**src/rtl/var_state_bank.sv**
```systemverilog
// Value/level store for NUM_VARS solver variables: decide, imply, analyze, backtrack.
// Optional `VAR_STATE_CNT_EN adds assigned_cnt_o (registered count of assigned vars).
module var_state_bank #(
    parameter int NUM_VARS         = 8,
    parameter int LEVEL_W          = 10,
    parameter int SCAN_LANES       = 2,
    parameter int WIDTH_VAR_STATES = 3 + LEVEL_W
) (
    input  logic                                 clk,
    input  logic                                 rst,
    input  logic [NUM_VARS*3-1:0]                var_value_i,
    output logic [NUM_VARS*3-1:0]                var_value_o,
    input  logic [NUM_VARS-1:0]                  valid_from_decision_i,
    input  logic [LEVEL_W-1:0]                   cur_level_i,
    input  logic                                 apply_imply_i,
    output logic                                 find_imply_o,
    output logic                                 find_conflict_o,
    input  logic                                 apply_analyze_i,
    output logic [LEVEL_W-1:0]                   max_level_o,
    output logic                                 analyze_done_o,
    input  logic                                 apply_bkt_i,
    input  logic [LEVEL_W-1:0]                   bkt_lvl_i,
    output logic                                 bkt_done_o,
    input  logic [NUM_VARS-1:0]                  wr_states_i,
    input  logic [WIDTH_VAR_STATES*NUM_VARS-1:0] vars_states_i,
    output logic [WIDTH_VAR_STATES*NUM_VARS-1:0] vars_states_o,
    output logic                                 busy_o
`ifdef VAR_STATE_CNT_EN
    ,
    output logic [$clog2(NUM_VARS+1)-1:0]        assigned_cnt_o
`endif
);

    localparam int STEPS = NUM_VARS / SCAN_LANES;
    localparam int CNT_W = $clog2(STEPS + 1);

    typedef enum logic {IDLE, ANALYZE} state_t;

    state_t             state_q, state_d;
    logic [2:0]         val_q [NUM_VARS];
    logic [2:0]         val_d [NUM_VARS];
    logic [LEVEL_W-1:0] lvl_q [NUM_VARS];
    logic [LEVEL_W-1:0] lvl_d [NUM_VARS];
    logic [CNT_W-1:0]   cnt_q, cnt_d;
    logic [LEVEL_W-1:0] acc_q, acc_d, max_d, lane_max;
    logic               imp_d, conf_d, done_d, bkt_d;
    logic [NUM_VARS-1:0] can_assign;
    logic               any_conf, dec_hit;

    always_comb begin
        can_assign = '0;
        any_conf   = 1'b0;
        for (int k = 0; k < NUM_VARS; k++) begin
            can_assign[k] = (val_q[k][1:0] == 2'b00) &&
                            (var_value_i[3*k +: 2] == 2'b01 ||
                             var_value_i[3*k +: 2] == 2'b10);
            if (var_value_i[3*k +: 2] == 2'b11 ||
                (val_q[k][1:0] != 2'b00 && var_value_i[3*k +: 2] != 2'b00 &&
                 var_value_i[3*k +: 2] != val_q[k][1:0]))
                any_conf = 1'b1;
        end
    end

    // Running max over the lanes of the current scan group.
    always_comb begin
        lane_max = acc_q;
        for (int k = 0; k < NUM_VARS; k++) begin
            if (k / SCAN_LANES == int'(cnt_q) && val_q[k][2] &&
                lvl_q[k] != cur_level_i && lvl_q[k] > lane_max)
                lane_max = lvl_q[k];
        end
    end

    always_comb begin
        state_d = state_q;
        val_d   = val_q;
        lvl_d   = lvl_q;
        cnt_d   = cnt_q;
        acc_d   = acc_q;
        max_d   = max_level_o;
        imp_d   = 1'b0;
        conf_d  = 1'b0;
        done_d  = 1'b0;
        bkt_d   = 1'b0;
        dec_hit = 1'b0;
        unique case (state_q)
            IDLE: begin
                if (|wr_states_i) begin
                    for (int k = 0; k < NUM_VARS; k++) begin
                        if (wr_states_i[k]) begin
                            val_d[k] = vars_states_i[k*WIDTH_VAR_STATES+LEVEL_W +: 3];
                            lvl_d[k] = vars_states_i[k*WIDTH_VAR_STATES +: LEVEL_W];
                        end
                    end
                end else if (apply_bkt_i) begin
                    bkt_d = 1'b1;
                    for (int k = 0; k < NUM_VARS; k++) begin
                        if (lvl_q[k] > bkt_lvl_i) begin
                            val_d[k] = '0;
                            lvl_d[k] = '0;
                        end
                    end
                end else if (apply_analyze_i) begin
                    for (int k = 0; k < NUM_VARS; k++)
                        val_d[k][2] = var_value_i[3*k+2];
                    acc_d   = '0;
                    cnt_d   = '0;
                    state_d = ANALYZE;
                end else if (apply_imply_i) begin
                    if (any_conf) begin
                        conf_d = 1'b1;
                    end else begin
                        imp_d = |can_assign;
                        for (int k = 0; k < NUM_VARS; k++) begin
                            if (can_assign[k]) begin
                                val_d[k] = {1'b0, var_value_i[3*k +: 2]};
                                lvl_d[k] = cur_level_i;
                            end
                        end
                    end
                end else if (|valid_from_decision_i) begin
                    for (int k = 0; k < NUM_VARS; k++) begin
                        if (valid_from_decision_i[k] && !dec_hit) begin
                            dec_hit  = 1'b1;
                            val_d[k] = {1'b0, var_value_i[3*k +: 2]};
                            lvl_d[k] = cur_level_i;
                        end
                    end
                end
            end
            ANALYZE: begin
                acc_d = lane_max;
                cnt_d = cnt_q + CNT_W'(1);
                if (int'(cnt_q) == STEPS - 1) begin
                    max_d   = lane_max;
                    done_d  = 1'b1;
                    state_d = IDLE;
                    for (int k = 0; k < NUM_VARS; k++)
                        val_d[k][2] = 1'b0;
                end
            end
            default: state_d = IDLE;
        endcase
    end

    always_ff @(posedge clk or negedge rst) begin
        if (!rst) begin
            state_q <= IDLE;
        end else begin
            state_q <= state_d;
        end
    end

    always_ff @(posedge clk or negedge rst) begin
        if (!rst) begin
            for (int k = 0; k < NUM_VARS; k++) begin
                val_q[k] <= '0;
                lvl_q[k] <= '0;
            end
            cnt_q           <= '0;
            acc_q           <= '0;
            max_level_o     <= '0;
            find_imply_o    <= 1'b0;
            find_conflict_o <= 1'b0;
            analyze_done_o  <= 1'b0;
            bkt_done_o      <= 1'b0;
        end else begin
            val_q           <= val_d;
            lvl_q           <= lvl_d;
            cnt_q           <= cnt_d;
            acc_q           <= acc_d;
            max_level_o     <= max_d;
            find_imply_o    <= imp_d;
            find_conflict_o <= conf_d;
            analyze_done_o  <= done_d;
            bkt_done_o      <= bkt_d;
        end
    end

    assign busy_o = (state_q == ANALYZE);

    always_comb begin
        for (int k = 0; k < NUM_VARS; k++) begin
            var_value_o[3*k +: 3] = val_q[k];
            vars_states_o[k*WIDTH_VAR_STATES +: WIDTH_VAR_STATES] = {val_q[k], lvl_q[k]};
        end
    end

`ifdef VAR_STATE_CNT_EN
    localparam int AC_W = $clog2(NUM_VARS + 1);
    logic [AC_W-1:0] cnt_now;

    always_comb begin
        cnt_now = '0;
        for (int k = 0; k < NUM_VARS; k++) begin
            if (val_q[k][1:0] == 2'b01 || val_q[k][1:0] == 2'b10)
                cnt_now = cnt_now + AC_W'(1);
        end
    end

    always_ff @(posedge clk or negedge rst) begin
        if (!rst) begin
            assigned_cnt_o <= '0;
        end else begin
            assigned_cnt_o <= cnt_now;
        end
    end
`endif

endmodule

```
**config.mk**
```make
export PLATFORM = asap7
export DESIGN_NAME = var_state_bank
export DESIGN_NICKNAME = d
export VERILOG_FILES = /design/src/rtl/var_state_bank.sv
export SDC_FILE = /design/constraint.sdc
export NUM_CORES = 1
export LEC_CHECK = 0
export BUFFER_PORTS_ARGS = -buffer_cell BUFx2_ASAP7_75t_R
export CORE_MARGIN = 1.5
export CORE_UTILIZATION = 40
export CORNER = BC
export CTS_BUF_LIST = BUFx4_ASAP7_75t_R BUFx8_ASAP7_75t_R
export DETAILED_ROUTE_END_ITERATION = 12
export SYNTH_ARGS = -nofsm -noshare
export SYNTH_HDL_FRONTEND = slang
export SYNTH_SLANG_ARGS = --single-unit
```
**constraint.sdc**
```tcl
# times in ps, capacitances in fF
create_clock -name clk -period 3630 [get_ports clk]
set_input_delay 363 -clock clk [delete_from_list [all_inputs] [get_ports clk]]
set_output_delay 363 -clock clk [all_outputs]
set_load 1 [all_outputs]
```
# After elaboration in Yosys (flattened, before gate mapping)
# Cells that the tools add are included.
# totals
ff_bits,132
latch_bits,0
mem_bits_rw,0
mem_bits_ro,0
wordCells,486
memories,0
# op_classes
addsub,1
multipliers,0
div,0
magnitude_cmp,16
eq_ne,108
shifts,0
muxes,195
n_bitwise,1
reduce_logical,133
# ops
op,n
$mux W80,6
$mux W10,43
$gt A10 B10 Y1,16
$mux W24,5
$ne A6 B6 Y1 const B,18
$mux W3,35
$mux W1,87
$ne A10 B10 Y1,8
$reduce_and A8 Y1,8
$reduce_and A7 Y1,8
$logic_and A1 B1 Y1,55
$reduce_bool A4 Y1,9
$eq A2 B2 Y1 const B,16
$ne A4 B1 Y1 const B,8
$ne A4 B4 Y1 const B,8
$reduce_bool A2 Y1,16
$ne A3 B1 Y1 const B,9
$ne A3 B3 Y1 const B,8
$reduce_or A8 Y1,3
$ne A2 B2 Y1 const B,11
$pmux W10 S2,1
$pmux W1 S2,9
$eq A2 B1 Y1 const B,8
$logic_not A2 Y1,8
other kinds (15),51

# Longest topological paths before layout
# Gate-level depths: netlist of run 1.
# depth
ltp_word,70
depth_mapped,54
depth_no_buf,41

# Least setup slack after synthesis of run 1
# OpenSTA, ideal clock, no wires.
# synth_timing
path_kind,input to register
startpoint,input port cur_level_i[0]
endpoint,register max_level_o[5]
setup_time_ps,14.7
arrival_ps,1503.3
t_required_ps,3615.3
slack_ps,2112.0
cell_stages,49
path_cell_list,BUFx2 -> XOR2x2 -> AND4x1 -> AND4x1 -> NOR3x1 -> BUFx2 -> AO21x1 -> AO21x1 -> MAJx2 -> OA221x2 -> AO31x2 -> BUFx6f -> OA211x2 -> OR4x1 -> OA33x2 -> OAI21x1 -> AOI21x1 -> OR3x1 -> [13 not listed] -> OA22x2 -> AND4x2 -> AOI221x1 -> BUFx6f -> OR4x1 -> OA211x2 -> AND5x1 -> AO32x2 -> OAI21x1 -> BUFx6f -> AO21x1 -> XNOR2x2 -> AOI211x1 -> AND5x1 -> AO211x2 -> BUFx6f -> AND4x1 -> AO211x2
# synth_via
elab_chain_cells,25
word_cells_on_any_way,39
# synth_lines
item,line_no,text
from (decl),14,"input logic [LEVEL_W-1:0] cur_level_i,"
$ne A10 B10 Y1,69,lvl_q[k] != cur_level_i && lvl_q[k] > lane_max)
$logic_and A1 B1 Y1,68,if (k / SCAN_LANES == int'(cnt_q) && val_q[k][2] &&
$logic_and A1 B1 Y1,69,
$mux W10,68,
$gt A10 B10 Y1,69,
$logic_and A1 B1 Y1,69,
$mux W10,68,
$gt A10 B10 Y1,69,
[9 not listed],--,
$logic_and A1 B1 Y1,69,
$mux W10,68,
$gt A10 B10 Y1,69,
$logic_and A1 B1 Y1,69,
$mux W10,68,
$gt A10 B10 Y1,69,
$logic_and A1 B1 Y1,69,
$mux W10 *,68,
to (signal assigned),172,max_level_o <= max_d;
to (decl),19,"output logic [LEVEL_W-1:0] max_level_o,"
# Every way passes the cells marked *; elsewhere a longest branch is shown, timed or not.
# A chain may end at the register's enable or synchronous reset.

# Worst setup path in the final report of run 1
# layout_timing
startpoint,input port cur_level_i[6]
endpoint,register max_level_o[4]
# The elaborated chain is that of the path after synthesis.

==> results of run 1 <==
## worst register-to-register path: cells and delay by family, from the launching register on
family | cells | stage delay (ps)
AO/OA/AOI/OAI | 20 | 870
XOR/XNOR | 2 | 59
adder cells (fa/ha/maj) | 1 | 22
flip-flops | 1 | 68
AND/OR/NAND/NOR | 18 | 596
## layer usage
| layer | part of all wire, % | vias up |
|---|---|---|
| M7 | 0 | - |
| M6 | 0.044 | 0 |
| M5 | 4.3 | 10 |
| M4 | 15 | 302 |
| M3 | 46 | 2131 |
| M2 | 34 | 12200 |
| M1 | - | 7494 |
## synthesized netlist by cell type (46+ instances only)
cell         instances
BUFx2              180
INVx1              170
OA21x2             166
AO21x1             137
DFFASRHQNx1        132
NAND2x1            130
AO221x1            102
XOR2x2              71
AND2x2              68
OR3x1               65
AND3x1              61
XNOR2x2             57
AND4x1              51
NOR2x1              50
OR2x2               48
OR4x1               48
OAI21x1             46
## cells by family (layout without fill, tap and decap cells)
logic type,count (synthesis),in the layout,synth area share [%]
AOI/OAI and AO/OA,699,699,35.4
other,1,132,0.0181
adders and majority gates,45,45,2.44
and+or+nand+nor,572,572,22.7
buffers and inverters,386,520,10.2
DFF,132,132,20.7
xor gates and xnor gates,130,130,8.64
## report_power, final
part           switching (mW)  internal [mW]
registers              0.0173         0.0535
clock network          0.0273         0.0261
logic                   0.161          0.138
total                   0.206          0.217
## area by class of cell
class                           instances  area (sq um)  share of cell area, %
Tap cell                              180          5.25                   1.98
Tie cell                              132          5.77                   2.18
Inverter                              174          7.67                   2.90
Timing Repair Buffer                  314          23.1                   8.74
Sequential cell                       132          50.0                   18.9
Multi-Input combinational cell       1446           167                   63.2
Clock inverter                         13          2.41                  0.909
Clock buffer                           19          3.25                   1.23
## sequential cells by signal, indices dropped and copies added, names as in the netlist
signal and count:
acc_q 10, analyze_done_o 1, bkt_done_o 1, busy_o 1, cnt_q 3, find_conflict_o 1
find_imply_o 1, max_level_o 10, var_value_o 24, vars_states_o 80
## per-stage QoR
stage | power (mW) | util [%] | std cells | area [sq um] | setup WS (ps)
2_1_floorplan | 0.335 | - | 2096 | 247 | 2112
3_3_place_gp | 0.363 | 43.4 | 2377 | 259 | 1733
3_5_place_dp | 0.365 | 43.4 | 2377 | 259 | 1707
4_1_cts | 0.418 | 44.4 | 2409 | 264 | 1763
5_1_grt | 0.434 | 44.4 | 2410 | 265 | 1715
6_report | 0.423 | 44.4 | 2410 | 265 | 1736
## worst min path at each step
stage	startpoint	to	slack (ps)
finish	var_value_o[8]$_DFFE_PN0P_	var_value_o[8]$_DFFE_PN0P_	39
global route	var_value_o[8]$_DFFE_PN0P_	var_value_o[8]$_DFFE_PN0P_	40
CTS	var_value_o[8]$_DFFE_PN0P_	var_value_o[8]$_DFFE_PN0P_	39
detailed placement	var_value_o[8]$_DFFE_PN0P_	var_value_o[8]$_DFFE_PN0P_	39
global placement	var_value_o[8]$_DFFE_PN0P_	var_value_o[8]$_DFFE_PN0P_	38
floorplan	var_value_o[11]$_DFFE_PN0P_	var_value_o[11]$_DFFE_PN0P_	37
==> Implementation_results.wiki, run 1 <==
{| class="wikitable"
! Metric !! Value
|-
| Number of storage elements in the synthesis netlist || 132
|-
| R2R Setup Slk || around 2000 ps
|-
| Register area share after synthesis || 20.7%
|-
| Post-Syn Instances || 1965
|-
| Tightest hold margin || 38.7 ps
|-
| RSZ-0062 raised after global routing || no
|-
| Hold Vio Cnt, Final || 0
|-
| Number of antenna-violating nets in the routed design || 0
|-
| Setup crit start kind || input port
|-
| Floorplan row count || 90
|-
| Number of cells upsized or downsized after cts || 0
|-
| Time the worst path needs with I/O delays and setup || between 1500 and 2000 ps
|-
| Number of buffers on the longest clock path || 2
|-
| Cell types with the largest area share after synthesis || DFFASRHQNx1, OA21x2, AO221x1, BUFx2, AO21x1
|-
| Top Ports || 312
|-
| Starting DRT DRC Count || just over 800
|-
| Endpoint of the worst-slack reg-to-reg timing path || max_level_o[4]$_DFFE_PN0P_
|-
| Kind of cell adding the most delay to the critical path || compound AO/OA/AOI/OAI gates
|-
| Gpl congestion || slightly below 0.7
|-
| Post-CTS setup-driven buffer insertion count || 0
|-
| Clock tree root buffer cell || BUFx8
|-
| Highest-count cells in the layout ignoring fill and taps || BUFx2, INVx1, OA21x2, AO21x1
|-
| Total of buffers placed on input and output ports || between 300 and 400
|-
| Final Max Slew Viols || 0
|-
| CP Data Required Time || around 3700 ps
|-
| Insertion delay to the later sink of the worst-skew pair || approximately 65 ps
|-
| Die boundary height || ~28 um
|-
| Number of nets in the layout || approximately 2400
|-
| Synth Area per Inst || 0.123 sq um
|-
| Clock tree from TritonCTS || done
|-
| Max-slew headroom at the worst pin || roughly 18%
|-
| Number of warning messages in the yosys log || 1
|-
| Instance count along the most critical hold path || 1
|-
| Total track usage || a little over an eighth
|-
| DRT M2 WL || between 3 and 4 mm
|-
| M2 Usage GRT || 30.7%
|-
| Crit path launch || cur_level_i[6]
|-
| Number of distinct library cells after synthesis || between 50 and 60
|-
| Clock Skew || between 15 and 20 ps
|-
| Run status || completed
|-
| Wire length reported by the detailed router || roughly 9.0 mm
|-
| Wire length of the first global-routing pass || 12.5 mm
|-
| DRC violations left || 0
|-
| Slowest stage delay, CP || between 100 and 150 ps
|-
| LEAKAGE || ~150 nW
|-
| Netlist area before placement || 242 sq um
|-
| Depth of the worst register-to-register path || 41
|-
| CP Depth || 42
|-
| M4 demand-to-capacity share in global routing || slightly below 6%
|-
| Area of the core || approximately 600 sq um
|-
| Post-synthesis to final-layout area growth || 9.49%
|-
| Total grt overflow || 0
|-
| Flip-flop cell with the highest count after synthesis || DFFASRHQNx1
|-
| Setup tns final || 0 ps
|-
| Chip Width || about 28 um
|-
| IR Drop Worst-Case VDD || approximately 0.44 mV
|-
| Layer carrying the most global-route usage || M2
|-
| Sink Count || ~130
|-
| Power density over the cells || about 1600 mW/mm^2
|-
| Class of the tightest hold or removal check || flop to flop
|-
| Detailed-placement wirelength estimate || just under 7 mm
|-
| Routed wire length on M3 || around 4.2 mm
|-
| Async set-reset flop share out of synthesis || 100%
|-
| M4 wire length || ~1.4 mm
|-
| Arrival time worst endpoint || between 1500 and 2000 ps
|-
| Actual transition at the worst max-transition pin || roughly 260 ps
|-
| Routed wirelength normalized by instance count || roughly 3.8 um
|-
| Clock transition at the registers of the reported paths || about 15 ps
|-
| Termination of the worst setup path || max_level_o[4]$_DFFE_PN0P_
|-
| Starting utilization of the core area || 40.6%
|-
| Biggest area consumer among synthesized cells || DFFASRHQNx1
|-
| Grt M3 use || about a quarter
|-
| Most common cell after layout, fill and taps aside || BUFx2
|-
| Count of hold-fix buffers inserted at cts || 0
|-
| Max stage delay cell, worst path || AOI221x1
|-
| Type of the worst setup path || input port to flop
|-
| Antenna diodes || 0
|-
| Maximum clock rate || 0.528 GHz
|-
| Area enclosed by the die boundary || ~760 sq um
|-
| Fraction of final layout cells with drive strength greater than 1 || about two fifths
|-
| Maximum fanout count along the critical path || 48
|-
| Largest net degree at the start of global routing || 90
|-
| Area share of the largest cell type after synthesis || between 20% and 30%
|-
| Critical path buffers and inverters || 1
|-
| Dominant cell type by count on the critical path || OR4x1
|-
| Number of buffers inserted during clock tree synthesis || 17
|-
| Number of global-route vias before repair || 18700
|-
| Count of vias placed by the detailed router || roughly 22000
|-
| Worst reg2reg path startpoint || vars_states_o[3]$_DFFE_PN0P_
|-
| Drt via density || 9.17
|-
| Maxcap violations || 0
|-
| Total of endpoints with negative setup slack in the final report || 0
|-
| First-pass DRT Iterations || 5
|-
| CP endpoint kind || flop
|-
| Final period utilization || 52.2%
|-
| Filler cell count in the final layout || between 3000 and 4000
|-
| # H-tree levels || 4
|}
No activity file was read; power rests on OpenSTA's default activity.
==> run 2, diff against run 1 <==
--- a/config.mk
+++ b/config.mk
@@ -5,6 +5,7 @@
 export SDC_FILE = /design/constraint.sdc
 export NUM_CORES = 1
 export LEC_CHECK = 0
+export ABC_AREA = 1
 export BUFFER_PORTS_ARGS = -buffer_cell BUFx2_ASAP7_75t_R
 export CORE_MARGIN = 1.5
 export CORE_UTILIZATION = 40
==> constraint.sdc (replaced) <==
# times in ps, capacitances in fF
create_clock -name clk -period 1730 [get_ports clk]
set_input_delay 173 -clock clk [delete_from_list [all_inputs] [get_ports clk]]
set_output_delay 173 -clock clk [all_outputs]
set_load 1 [all_outputs]
==> Implementation_results.wiki, run 2 <==
{| class="wikitable"
! Metric !! Value
|-
| Worst reg2reg path startpoint || vars_states_o[7]$_DFFE_PN0P_
|-
| Time the worst path needs with I/O delays and setup || 1535 ps
|-
| Antenna diodes || 0
|-
| Die boundary height || between 20 and 30 um
|-
| Largest register FFs || 80
|-
| IR Drop Worst-Case VDD || between 1 and 1.5 mV
|-
| Maximum fanout count along the critical path || 18
|-
| Most common cell after layout, fill and taps aside || NOR2x1
|-
| Maximum clock rate || ~0.65 GHz
|-
| Area share of the largest cell type after synthesis || between 15 and 20%
|-
| Count of hold-fix buffers inserted at cts || 0
|-
| Depth of the worst register-to-register path || 64
|-
| Final Util || 43.8%
|-
| Hold Vio Cnt, Final || 0
|-
| Max-slew headroom at the worst pin || between 20% and 30%
|-
| Starting DRT DRC Count || roughly 360
|-
| Maxcap violations || 0
|-
| Dpl cell area || 305 sq um
|-
| Slowest stage delay, CP || approximately 65 ps
|-
| Total track usage || 13.0%
|-
| Starting utilization of the core area || around 40%
|-
| Class of the tightest hold or removal check || flop to flop
|-
| Worst min-delay path endpoint || max_level_o[9]$_DFFE_PN0P_
|-
| Post-Syn Instances || 2576
|-
| Netlist area before placement || 285 sq um
|-
| Number of buffers inserted during clock tree synthesis || 17
|-
| Drt via density || roughly 8
|-
| Final Max Slew Viols || 0
|-
| Clock tree root buffer cell || BUFx8
|-
| Actual transition at the worst max-transition pin || roughly 240 ps
|-
| Setup crit start kind || input port
|-
| Placed cell count || just over 3000
|-
| Power density over the cells || 4300 mW/mm^2
|-
| Wire length of the first global-routing pass || about 14 mm
|-
| CP endpoint kind || flop
|-
| Dominant cell by count in the synthesized netlist || NOR2x1
|-
| Count of vias placed by the detailed router || between 20000 and 25000
|-
| Sink Count || between 100 and 150
|-
| R2R Setup Slk || between 200 and 250 ps
|-
| Arrival time worst endpoint || about 1600 ps
|-
| First-pass DRT Iterations || 4
|-
| Commonest cells in the synthesized netlist || NOR2x1, INVx1, NAND2x1
|-
| Post-CTS setup-driven buffer insertion count || 0
|-
| Detailed-placement wirelength estimate || slightly below 8 mm
|-
| Worst min-delay path startpoint || max_level_o[9]$_DFFE_PN0P_
|-
| Number of distinct library cells after synthesis || 40
|-
| Total of buffers placed on input and output ports || between 300 and 400
|-
| Register area share after synthesis || about 18%
|-
| Number of warning messages in the yosys log || 1
|-
| Type of the worst setup path || input port to flop
|-
| Wire length reported by the detailed router || 9.84 mm
|-
| Routed wirelength normalized by instance count || roughly 3.2 um
|-
| Max stage delay cell, worst path || OAI21x1
|-
| Run status || completed
|-
| Cell types with the largest area share after synthesis || DFFASRHQNx1, NOR2x1, AOI21x1, NAND2x1, OAI21x1
|-
| Area of the core || slightly above 700 sq um
|-
| Gpl congestion || 0.631
|-
| Synth Area per Inst || 0.111 sq um
|-
| Number of cells upsized or downsized after cts || 0
|-
| Total grt overflow || 0
|-
| Post-synthesis to final-layout area growth || 8.50%
|-
| Number of storage elements in the synthesis netlist || around 130
|-
| DRC violations left || 0
|-
| Number of buffers on the longest clock path || 2
|-
| Floorplan row count || between 90 and 100
|-
| Number of antenna-violating nets in the routed design || 0
|-
| Clock transition at the registers of the reported paths || about 14 ps
|-
| Top Ports || approximately 310
|-
| Insertion delay to the later sink of the worst-skew pair || about 57 ps
|-
| Fraction of final layout cells with drive strength greater than 1 || 20.9%
|-
| Largest net degree at the start of global routing || 58
|-
| Flip-flop cell with the highest count after synthesis || DFFASRHQNx1
|-
| # H-tree levels || 4
|-
| Post-layout instance area || just over 300 sq um
|-
| Highest-count cells in the layout ignoring fill and taps || NOR2x1, INVx1, BUFx2, NAND2x1, AOI21x1
|-
| RSZ-0062 raised after global routing || no
|-
| LEAKAGE || between 150 and 200 nW
|-
| Number of global-route vias before repair || 21600
|-
| Final cell count without fillers || ~3100
|-
| CP Data Required Time || approximately 1800 ps
|-
| Biggest area consumer among synthesized cells || DFFASRHQNx1
|-
| Final period utilization || 88.7%
|-
| Clock tree from TritonCTS || done
|-
| Instance count along the most critical hold path || 3
|-
| Endpoint of the worst-slack reg-to-reg timing path || acc_q[6]$_DFFE_PN0P_
|-
| Number of nets in the layout || around 3000
|-
| Clock Skew || 7.98 ps
|-
| Setup tns final || 0 ps
|-
| Chip Width || between 20 and 30 um
|-
| Filler cell count in the final layout || 3741
|-
| Async set-reset flop share out of synthesis || 100%
|-
| Total of endpoints with negative setup slack in the final report || 0
|-
| Combined area of the multi-input logic cells || just over 200 sq um
|-
| Register Area || about 50 sq um
|-
| Area enclosed by the die boundary || 882 sq um
|}
-- run 2: cell types whose count changed after synthesis, sizes merged, moves of 145 or more --
cell,before,now
NOR2,50,385
AOI21,43,271
NAND2,130,333
INV,174,359
OA21,166,19
OAI21,46,191
-- run 2: how the worst max path moves through the flow --
stage	startpoint	to	slack [ps]
global route	cur_level_i[5]	acc_q[9]$_DFFE_PN0P_	151
floorplan	cur_level_i[8]	acc_q[9]$_DFFE_PN0P_	463
CTS	cur_level_i[8]	acc_q[0]$_DFFE_PN0P_	220
detailed placement	cur_level_i[8]	acc_q[9]$_DFFE_PN0P_	164
global placement	cur_level_i[8]	acc_q[9]$_DFFE_PN0P_	147
finish	cur_level_i[5]	acc_q[6]$_DFFE_PN0P_	195
-- run 2: cell type report --
cell class,count,area share (%)
multi-input combinational,1884,65.3
sequential,132,16.2
timing repair buffer,319,7.76
inverter,359,5.09
tap,246,2.32
tie,132,1.87
clock buffer,22,1.17
clock inverter,10,0.354
-- run 2: critical path, delay by kind of cell --
family	cells	cell delay (ps)
xor+xnor	2	56
simple gates	38	622
buf+inv	4	55
compound gates	20	618
-- run 2: through the flow --
stage	hold WS (ps)	power, mW	worst slack [ps]
after detailed placement	50.2	1.21	164
after global placement	50.5	1.20	147
after CTS	51.7	1.32	220
after global routing	53.2	1.38	151
after floorplan	48.3	1.13	463
final	52.6	1.33	195
-- run 2: kinds of logic after synthesis --
family	count (synthesis)	synth area share (%)
AO/OA/AOI/OAI	832	32.3
flip-flops	132	17.6
other	1	0.0153
adder cells (fa/ha/maj)	7	0.322
XOR/XNOR	85	4.81
buffers and inverters	559	11.6
AND/OR/NAND/NOR	960	33.4
-- run 2: power by group --
part | internal (mW) | switching (mW) | total, mW
registers | 0.111 | 0.0402 | 0.151
clock network | 0.0573 | 0.0537 | 0.111
logic | 0.346 | 0.721 | 1.07
-- run 2: metal layers --
layer	global-route usage (%)	vias to the layer above	wire length (um)
M7	0	-	0
M6	0	0	0
M5	3.80	6	408
M4	4.39	279	1230
M3	26.2	1896	4730
M2	28.9	13800	3480
M1	-	8815	-
==> run 3, diff against run 2 <==
==> constraint.sdc (replaced) <==
# times in ps, capacitances in fF
create_clock -name clk -period 1660 [get_ports clk]
set_input_delay 166 -clock clk [delete_from_list [all_inputs] [get_ports clk]]
set_output_delay 166 -clock clk [all_outputs]
set_load 1 [all_outputs]
==> Implementation_results.wiki, run 3 (same netlist as run 2, synthesis figures left out) <==
{| class="wikitable"
! Metric !! Value
|-
| Max stage delay cell, worst path || OAI21x1
|-
| Setup crit start kind || input port
|-
| Maximum fanout count along the critical path || 18
|-
| Total track usage || a little over an eighth
|-
| Area enclosed by the die boundary || between 800 and 900 sq um
|-
| # H-tree levels || 4
|-
| Largest net degree at the start of global routing || 58
|-
| LEAKAGE || approximately 160 nW
|-
| Detailed-placement wirelength estimate || 7.90 mm
|-
| Final cell count without fillers || 3104
|-
| Sink Count || ~130
|-
| Time the worst path needs with I/O delays and setup || 1526 ps
|-
| DRC violations left || 0
|-
| Depth of the worst register-to-register path || 63
|-
| Clock tree from TritonCTS || done
|-
| Number of nets in the layout || roughly 3000
|-
| Count of hold-fix buffers inserted at cts || 0
|-
| Actual transition at the worst max-transition pin || between 200 and 250 ps
|-
| Top Ports || 312
|-
| Clock tree root buffer cell || BUFx8
|-
| Dpl cell area || just over 300 sq um
|-
| Switching portion of total power || about three fifths
|-
| Gate power share || between 80% and 90%
|-
| Insertion delay to the later sink of the worst-skew pair || 56 ps
|-
| Starting DRT DRC Count || around 450
|-
| Fraction of final layout cells with drive strength greater than 1 || between 20% and 30%
|-
| First-pass DRT Iterations || 4
|-
| Placed cell count || between 3000 and 4000
|-
| Most common cell after layout, fill and taps aside || NOR2x1
|-
| Number of antenna-violating nets in the routed design || 0
|-
| Type of the worst setup path || input port to flop
|-
| Wire length of the first global-routing pass || 13.9 mm
|-
| Count of vias placed by the detailed router || 24800
|-
| Total grt overflow || 0
|-
| Internal power contribution || 0.533 mW
|-
| Gpl congestion || between 0.6 and 0.7
|-
| Number of buffers on the longest clock path || 2
|-
| Arrival time worst endpoint || around 1600 ps
|-
| Starting utilization of the core area || approximately two fifths
|-
| Final period utilization || 91.9%
|-
| Psw || between 0.8 and 0.9 mW
|-
| Clock transition at the registers of the reported paths || 14 ps
|-
| Drt via density || 7.99
|-
| Setup tns final || 0 ps
|-
| Largest register FFs || 80
|-
| Post-synthesis to final-layout area growth || 9.03%
|-
| Top layer used by detailed routing || M6
|-
| Final Power || 1.39 mW
|-
| Area of the core || around 710 sq um
|-
| Dominant cell type by count on the critical path || NOR2x1
|-
| Share of total power in sequential cells || 11.3%
|-
| Routed wire length on M3 || around 4.8 mm
|-
| Filler cell count in the final layout || 3818
|-
| Final Max Slew Viols || 0
|-
| Wire length reported by the detailed router || around 9.9 mm
|-
| Maximum clock rate || roughly 0.66 GHz
|-
| CP endpoint kind || flop
|-
| Highest-count cells in the layout ignoring fill and taps || NOR2x1, INVx1, BUFx2, NAND2x1, AOI21x1
|-
| Combined area of the multi-input logic cells || around 200 sq um
|-
| CP Data Required Time || ~1700 ps
|-
| R2R Setup Slk || about 180 ps
|-
| Register Area || 50.0 sq um
|-
| Die boundary height || about 30 um
|-
| RSZ-0062 raised after global routing || no
|-
| Floorplan row count || between 90 and 100
|-
| Number of global-route vias before repair || ~22000
|-
| Power density over the cells || 4480 mW/mm^2
|-
| IR Drop Worst-Case VDD || approximately 1.8 mV
|-
| Routed wirelength normalized by instance count || 3.18 um
|-
| Chip Width || slightly below 30 um
|-
| Post-CTS setup-driven buffer insertion count || 0
|-
| Post-layout instance area || 311 sq um
|-
| Number of cells upsized or downsized after cts || 0
|-
| M4 wire length || approximately 1.3 mm
|-
| Total of endpoints with negative setup slack in the final report || 0
|-
| Slowest stage delay, CP || roughly 65 ps
|-
| Clock power share || under 10%
|-
| Hold Vio Cnt, Final || 0
|-
| Antenna diodes || 0
|-
| Instance count along the most critical hold path || 3
|-
| Maxcap violations || 0
|-
| DRT M2 WL || 3.42 mm
|-
| Class of the tightest hold or removal check || flop to flop
|-
| Total of buffers placed on input and output ports || around 310
|-
| Number of buffers inserted during clock tree synthesis || 17
|-
| Run status || completed
|-
| Max-slew headroom at the worst pin || between 20% and 30%
|-
| Clock Skew || 5.65 ps
|}
-- run 3: cell count changes in the layout (fill, tap and decap cells not counted) --
cell	change
INVx3	-2
CKINVDCx6p67	+4
BUFx10	-1
BUFx8	-1
BUFx4	-3
CKINVDCx5p33	+2
CKINVDCx8	+1
BUFx3	+1
INVx5	-1
-- run 3: area by class of cell --
class	instances	share of cell area [%]
clock inverter	14	1.03
tap	246	2.31
multi-input combinational	1884	64.9
timing repair buffer	319	7.69
sequential	132	16.1
inverter	359	5.07
clock buffer	18	1.01
tie	132	1.86
-- run 3: worst max-delay path: cells and delay by family --
family          cells  cell delay, ps
xor+xnor            2              64
simple gates       36             610
compound gates     20             595
buf+inv             5              90
-- run 3: final timing paths --
| check | start | to |
|---|---|---|
| setup / recovery | cur_level_i[6] | acc_q[9]$_DFFE_PN0P_ |
| hold / removal | max_level_o[9]$_DFFE_PN0P_ | max_level_o[9]$_DFFE_PN0P_ |
| setup reg to reg | vars_states_o[9]$_DFFE_PN0P_ | acc_q[9]$_DFFE_PN0P_ |
| hold reg to reg | max_level_o[9]$_DFFE_PN0P_ | max_level_o[9]$_DFFE_PN0P_ |
| max in group asynchronous | rst | vars_states_o[72]$_DFFE_PN0P_ |
| min in group asynchronous | rst | var_value_o[4]$_DFFE_PN0P_ |
-- run 3: per-layer routing --
metal,vias to the layer above,GRT usage (%)
M3,1924,26.4
M6,0,0
M1,8816,-
M2,13800,28.4
M4,276,5.07
M7,-,0
M5,8,3.60
-- run 3: power groups by stage --
| stage | Clock, mW | Combinational [mW] | Sequential [mW] |
|---|---|---|---|
| finish | 0.121 | 1.11 | 0.158 |
| floorplan | 0 | 1.05 | 0.130 |
| global placement | 0 | 1.09 | 0.159 |
| CTS | 0.121 | 1.11 | 0.157 |
| detailed placement | 0 | 1.11 | 0.159 |
| global route | 0.126 | 1.16 | 0.158 |
-- run 3: metrics by stage --
| stage | hold slack (ps) | setup WS, ps | util, % |
|---|---|---|---|
| finish | 50.8 | 134 | 44.0 |
| global route | 52.9 | 74.6 | 44.0 |
| CTS | 50.7 | 155 | 44.0 |
| detailed placement | 50.3 | 98.7 | 43.1 |
| global placement | 50.1 | 103 | 43.0 |
| floorplan | 48.3 | 400 | - |
